File: src/rtl/rr_decode_arbiter_if.sv
// Requester-side bus of the round-robin decode arbiter: request/enable/done in, grant out.
interface rr_decode_arbiter_if;
  logic       enable;
  logic [7:0] req;
  logic       done;
  logic [7:0] grant;
  logic [2:0] grant_idx;
  logic       grant_valid;
  logic       IDLE;

  modport master (
    output enable, req, done,
    input  grant, grant_idx, grant_valid, IDLE
  );

  modport slave (
    input  enable, req, done,
    output grant, grant_idx, grant_valid, IDLE
  );
endinterface

File: src/rtl/rr_decode_arbiter.sv
// Round-robin arbiter for 8 requesters driving the index/enable of a shared 3-to-8 decode,
// with a per-owner hold limit under contention and back-to-back handover.
module rr_decode_arbiter #(
  parameter int MAX_HOLD = 4,
  parameter int CNT_W    = 4
) (
  input  logic                 clk,
  input  logic                 rst,
  rr_decode_arbiter_if.slave   bus
);

  typedef enum logic {S_IDLE, S_GRANT} state_t;

  localparam logic [CNT_W-1:0] HOLD_LAST = CNT_W'(MAX_HOLD - 1);

  state_t           r_state;
  logic [2:0]       r_ptr;
  logic [CNT_W-1:0] r_cnt;
  logic [7:0]       r_grant;
  logic [2:0]       r_idx;
  logic             r_valid;
  logic             r_idle;

  logic [7:0]       w_others;
  logic             w_timeout;
  logic             w_release;
  logic [2:0]       w_next_ptr;
  logic [2:0]       w_new_idx;
  logic [2:0]       w_hand_idx;

  // Scan downward so the lowest offset from p is the one left standing.
  function automatic logic [2:0] pick(input logic [2:0] p, input logic [7:0] m);
    logic [2:0] idx;
    pick = p;
    for (int i = 7; i >= 0; i--) begin
      idx = p + 3'(i);
      if (m[idx]) pick = idx;
    end
  endfunction

  assign w_others   = bus.req & ~(8'b1 << r_idx);
  assign w_timeout  = (r_cnt == HOLD_LAST) && (|w_others);
  assign w_release  = bus.done || !bus.req[r_idx] || w_timeout;
  assign w_next_ptr = r_idx + 3'd1;
  assign w_new_idx  = pick(r_ptr, bus.req);
  assign w_hand_idx = pick(w_next_ptr, w_others);

  always_ff @(posedge clk or posedge rst) begin
    if (rst) begin
      r_state <= S_IDLE;
      r_ptr   <= '0;
      r_cnt   <= '0;
      r_grant <= '0;
      r_idx   <= '0;
      r_valid <= 1'b0;
      r_idle  <= 1'b1;
    end else if (!bus.enable) begin
      // Shutdown still rotates priority past an owner that was cut off.
      if (r_state == S_GRANT) r_ptr <= w_next_ptr;
      r_state <= S_IDLE;
      r_cnt   <= '0;
      r_grant <= '0;
      r_valid <= 1'b0;
      r_idle  <= 1'b1;
    end else begin
      case (r_state)
        S_IDLE: begin
          if (|bus.req) begin
            r_state <= S_GRANT;
            r_idx   <= w_new_idx;
            r_grant <= 8'b1 << w_new_idx;
            r_valid <= 1'b1;
            r_idle  <= 1'b0;
            r_cnt   <= '0;
          end
        end
        S_GRANT: begin
          if (!w_release) begin
            if (r_cnt != HOLD_LAST) r_cnt <= r_cnt + CNT_W'(1);
          end else begin
            r_ptr <= w_next_ptr;
            r_cnt <= '0;
            if (|w_others) begin
              r_idx   <= w_hand_idx;
              r_grant <= 8'b1 << w_hand_idx;
            end else begin
              r_state <= S_IDLE;
              r_grant <= '0;
              r_valid <= 1'b0;
              r_idle  <= 1'b1;
            end
          end
        end
        default: r_state <= S_IDLE;
      endcase
    end
  end

  assign bus.grant       = r_grant;
  assign bus.grant_idx   = r_idx;
  assign bus.grant_valid = r_valid;
  assign bus.IDLE        = r_idle;

endmodule

File: src/flat_wrapper.sv
// flat-port wrapper written by rule: the top's interface ports become plain ports
module rr_decode_arbiter_flat 
#(
  parameter int MAX_HOLD = 4,
  parameter int CNT_W    = 4
)
  (clk, rst, bus_enable, bus_req, bus_done, bus_grant, bus_grant_idx, bus_grant_valid, bus_IDLE);
  rr_decode_arbiter_if bus_i ();
  input  logic clk;
  input  logic rst;
  input wire logic [$bits(bus_i.enable)-1:0] bus_enable;
  input wire logic [$bits(bus_i.req)-1:0] bus_req;
  input wire logic [$bits(bus_i.done)-1:0] bus_done;
  output wire logic [$bits(bus_i.grant)-1:0] bus_grant;
  output wire logic [$bits(bus_i.grant_idx)-1:0] bus_grant_idx;
  output wire logic [$bits(bus_i.grant_valid)-1:0] bus_grant_valid;
  output wire logic [$bits(bus_i.IDLE)-1:0] bus_IDLE;
  assign bus_i.enable = bus_enable;
  assign bus_i.req = bus_req;
  assign bus_i.done = bus_done;
  assign bus_grant = bus_i.grant;
  assign bus_grant_idx = bus_i.grant_idx;
  assign bus_grant_valid = bus_i.grant_valid;
  assign bus_IDLE = bus_i.IDLE;
  rr_decode_arbiter #(.MAX_HOLD(MAX_HOLD), .CNT_W(CNT_W)) u_core (.clk(clk), .rst(rst), .bus(bus_i));
endmodule
File: config.mk
export PLATFORM = asap7
export DESIGN_NAME = rr_decode_arbiter_flat
export DESIGN_NICKNAME = d
export VERILOG_FILES = /design/src/rtl/rr_decode_arbiter_if.sv /design/src/rtl/rr_decode_arbiter.sv /design/src/flat_wrapper.sv
export SDC_FILE = /design/constraint.sdc
export NUM_CORES = 1
export LEC_CHECK = 0
export BUFFER_PORTS_ARGS = -buffer_cell BUFx2_ASAP7_75t_R
export CAP_MARGIN = 20
export CORE_ASPECT_RATIO = 1.2
export CORE_MARGIN = 2
export CORE_UTILIZATION = 52
export CORNER = TC
export DETAILED_ROUTE_END_ITERATION = 8
export PLACE_DENSITY = 0.68
export SETUP_SLACK_MARGIN = 40.0
export SLEW_MARGIN = 40
export SYNTH_ARGS = -nofsm -noshare
export SYNTH_HDL_FRONTEND = slang
export SYNTH_SLANG_ARGS = --single-unit
export TNS_END_PERCENT = 1
File: constraint.sdc
# times in ps, capacitances in fF
create_clock -name clk -period 1040 [get_ports clk]
set_input_delay 52 -clock clk [delete_from_list [all_inputs] [get_ports clk]]
set_output_delay 52 -clock clk [all_outputs]
set_load 1 [all_outputs]
## After elaboration in Yosys (flattened, before gate mapping)

Index checks and enable logic that the tools add are counted.
Widths: inputs -> output; s select.

| word-level totals | value |
|---|---|
| output and inout bits | 13 |
| input bits | 12 |
| word-level logic and storage cells | 150 |
| register bits after elaboration | 21 |

| operators by class | value |
|---|---|
| add/sub/neg operators | 16 |
| shifts and indexed selects | 3 |
| equal/unequal tests | 10 |
| order comparisons | 17 |
| bitwise operators | 3 |
| muxes and demuxes | 83 |
| reductions and logical operators | 11 |

Operators by type and width:

| operator | number |
|---|---|
| $mux 3 | 23 |
| $lt 3x4->1 const B | 17 |
| $bmux 1 s3 | 17 |
| $mux 8 | 4 |
| $mux 1 | 29 |
| $add 3x3->3 const B | 8 |
| $shl 1x3->8 const A | 3 |
| $mux 4 | 4 |
| $pmux 8 s2 | 1 |
| $reduce_or 8->1 | 2 |
| $add 3x2->3 const B | 4 |
| $add 3x1->3 const B | 3 |
| $and 8x8->8 | 1 |
| $not 8->8 | 1 |
| $pmux 4 s2 | 1 |
| $ne 3x3->1 const B | 2 |
| $pmux 1 s2 | 3 |
| $pmux 3 s2 | 1 |
| $reduce_and 2->1 | 3 |
| $add 4x1->4 const B | 1 |
| $eq 4x2->1 const B | 1 |
| $ne 2x1->1 const B | 2 |
| $ne 2x2->1 const B | 2 |
| $ne 4x2->1 const B | 1 |
| other kinds (8) | 9 |

## Depth between registers and ports, before layout

| depth | value |
|---|---|
| depth in word-level cells | 18 |
| mapped depth | 12 |
| depth with buffers taken out | 9 |

## Least setup slack after synthesis

Ideal clock, no wire load.

| timing path | value |
|---|---|
| kind | register -> register |
| start point | register u_core.r_ptr[1] |
| end point | register u_core.r_grant[2] (netlist: u_core.bus.grant[2]) |
| data required time | 1,021.2 ps |
| setup time | 18.8 ps |
| path buffers | 2 |
| path slack | 657.0 ps |
| arrival time | 364.2 ps |
| cell stages (with the launch flop) | 11 |
| path through | DFFASRHQNx1 -> BUFx3 -> BUFx3 -> OA211x2 -> OR3x1 -> OA211x2 -> OR2x2 -> OA21x2 -> NOR2x1 -> AND4x1 -> OA22x2 |

| between the ends | value |
|---|---|
| longest elaborated chain between the ends | 15 |

Ends and longest elaborated chain:

| what | line | source |
|---|---|---|
| start: declaration | rr_decode_arbiter.sv:17 | `logic [2:0] r_ptr;` |
| start signal: assignment | rr_decode_arbiter.sv:59 | `if (r_state == S_GRANT) r_ptr <= w_next_ptr;` |
| start signal: assignment | rr_decode_arbiter.sv:81 | `r_ptr <= w_next_ptr;` |
| $add 3x3->3 | rr_decode_arbiter.sv:36 | `idx = p + 3'(i);` |
| $bmux 1 s3 | rr_decode_arbiter.sv:37 | `if (m[idx]) pick = idx;` |
| $mux 1 (not written as such) | rr_decode_arbiter.sv:37 |  |
| $mux 3 (7 in a row) | rr_decode_arbiter.sv:37 |  |
| $mux 3 * | rr_decode_arbiter.sv:37 |  |
| $shl 1x3->8 * | rr_decode_arbiter.sv:71 | `r_grant <= 8'b1 << w_new_idx;` |
| $mux 8 * | rr_decode_arbiter.sv:68 | `if (\|bus.req) begin` |
| $pmux 8 s2 * | rr_decode_arbiter.sv:66 | `case (r_state)` |
| $mux 8 * | rr_decode_arbiter.sv:57 | `end else if (!bus.enable) begin` |
| end signal: assignment | rr_decode_arbiter.sv:71 |  |
| end signal: assignment | rr_decode_arbiter.sv:85 | `r_grant <= 8'b1 << w_hand_idx;` |
| end: declaration | rr_decode_arbiter.sv:19 | `logic [7:0] r_grant;` |

Every way passes the cells marked *; elsewhere a longest branch is shown, timed or not. The select of a mux whose other input is x is not followed.
A chain may end at the register's enable or synchronous reset.

## Worst setup path in the final report

| timing path | value |
|---|---|
| start point | register u_core.r_ptr[0] |
| end point | register u_core.r_grant[2] (netlist: u_core.bus.grant[2]) |

Same word-level chain as after synthesis.

==> impl_metrics.yaml <==
finish:
  syn2layout_area_growth_pct: 8.75
  fin_cells: 484
  diodes: 0
  drive_gt1_share_pct: 39.8
  nNetsFinal: 423
route:
  avgViaCountPerCell: 7.64
  wl_m4_um: 81
  totalWireLength_um: 983
  drtPass1Iterations: 4
  wl_per_cell_um: 2.03
  drc: 0
  drt_iter0_markers: 126
  m2_length_um: 359
  antenna_left: 0
  vias: 3696
  wl_m3_um: 517
job:
  cap_violations: 0
clocking:
  cts_resized: 0
  cts_setup_buffers: 0
  hold_buffers: 0
  clock_latency_ps: 50
  h-tree-depth: 1
  cts_buffers: 3
  cts_tree: "done"
  clk_pin_slew_ps: 40
  clk_path_buf_depth: 2
  tritoncts_num_sinks: 21
  root_buffer: "BUFx2"
synth:
  synth.most_common_cell: "OA211x2"
  synth_area_um2: 45.1
  synth_top_area_share_pct: 17.6
  ys_ff_latch: 21
  ys.flop_type: "DFFASRHQNx1"
  synthTopCellsByCount: "OA211x2, INVx1, NAND2x1"
  syn_inst: 378
  ys_seq_area_share_pct: 17.6
  ys.warnings.count: 1
  synthTopCellsByArea: "DFFASRHQNx1, OA211x2, NAND2x1"
  avgSynthCellArea_um2: 0.119
  synth_top_cell_by_area: "DFFASRHQNx1"
  async_reset_ff_share_pct: 100
  ys_types: 42
place:
  hpwl_um: 796
  dp_cells: 478
  gp_congestion: 0.577
  port_buffers: 24
  pre_cts_slack_ps: 555
die:
  dieWidth_um: 12.5
  io_pins: 25
  start_util_pct: 53.6
  die_area_um2: 178
  rows: 37
  core_um2: 84.2
  die_h_um: 14.2
run_status:
  status: "finished clean"
global_route:
  grt_pass1_vias: 3311
  overflow: 0
  grt_max_degree: 27
  grt_use_total_pct: 6.67
  grt_pass1_wl_um: 1570
setup_path:
  crit_type: "reg2reg"
  critPathArrivalTime_ps: 527
  cp_max_fo: 17
  critPathCaptureType: "flop"
  cp-start-kind: "flop"
  critPathRequiredTime_ps: 1079
sta:
  final_max_slew_viol_count: 0
  period_share_pct: 46.9
  worst_pin_slew_ps: 144
  setup_violations: 0
  period_minus_slack_ps: 488
  fin_hold_ws_ps: 5.82
  clock.fmax_mhz: 2050
  setup_tns_ps: 0
  maxSlewHeadroom_pct: 54.9
  finalHoldViolCount: 0
  setup_slack_ps: 552
  rsz0062_at_grt: "no"
  skew_ps: 5.34
min_path:
  hold_class: "in2async"
critical path, stage by stage, from the launching register on:
cell and delay, ps:
DFFASRHQNx1 114, INVx1 72, OA211x2 72, OR3x1 41, AND2x2 26, AO221x1 29
AO21x1 25, XNOR2x2 38, AND4x1 33, OA22x2 23
cell usage in the layout (no fill, tap or decap), types with 9 or more instances in the layout:
cell type	synthesis	final
OA211x2	33	33
INVx1	31	31
BUFx2	14	27
NAND2x1	26	26
AO21x1	24	24
OR3x1	23	23
AND2x2	21	21
DFFASRHQNx1	21	21
TIEHIx1	1	21
OA21x2	20	20
OR2x2	17	17
XNOR2x2	14	14
AND3x1	12	12
OAI21x1	10	10
NOR2x1	10	10
AOI211x1	9	9
layout make-up:
class / instances / area (um2)
inverters: 33 / 1.49
repair buffers: 32 / 2.77
clock inverters: 1 / 0.0875
multi-input cells: 299 / 33.5
well taps: 74 / 2.16
fillers: 501 / 35.1
clock buffers: 3 / 0.219
tie cells: 21 / 0.919
flip-flops and latches: 21 / 7.96
worst paths after layout:
kind	from	to	slack, ps	depth (start not counted)
min reg2reg	u_core.bus.grant_valid	u_core.bus.grant_valid	55	1
min	rst	u_core.bus.grant[4]	6	2
max in group asynchronous	rst	u_core.bus.IDLE	940	4
max reg2reg	u_core.r_ptr[0]	u_core.bus.grant[2]	552	9
max	u_core.r_ptr[0]	u_core.bus.grant[2]	552	9
min in group clk	bus_enable	u_core.bus.grant_valid	48	4
per-stage QoR:
| stage | instance area, um2 | utilization [%] |
|---|---|---|
| floorplan | 46.0 | - |
| global placement | 47.9 | 56.9 |
| detailed placement | 48.5 | 57.7 |
| CTS | 48.8 | 58.0 |
| global route | 49.1 | 58.3 |
| finish | 49.1 | 58.3 |
routing by layer:
layer	up-vias	global-route usage, %	share of wire, %
M2	2054	14.4	37
M6	0	0	0
M5	0	1.81	2.5
M3	185	14.7	53
M4	21	1.01	8.2
M7	-	0	0
M1	1436	-	-
sequential cells by signal, summed over array words and instances, names as in the netlist:
| name | flops |
|---|---|
| u_core.bus.IDLE | 1 |
| u_core.r_cnt | 4 |
| u_core.r_state | 1 |
| u_core.bus.grant_valid | 1 |
| u_core.r_ptr | 3 |
| u_core.bus.grant_idx | 3 |
| u_core.bus.grant | 8 |
cell families (layout without fill, tap and decap cells):
kind of cell              count (synthesis)  after routing  share of synthesized area, %
AOI/OAI and AO/OA                       145            145                          39.4
xor gates and xnor gates                 17             17                          6.10
buffers and inverters                    57             69                          8.07
DFF                                      21             21                          17.6
other                                     1             21                        0.0969
and+or+nand+nor                         137            137                          28.7
Power is left out: the tool's default activity adds up to more than one toggle a clock period on the data nets, which glitch-free logic cannot reach.
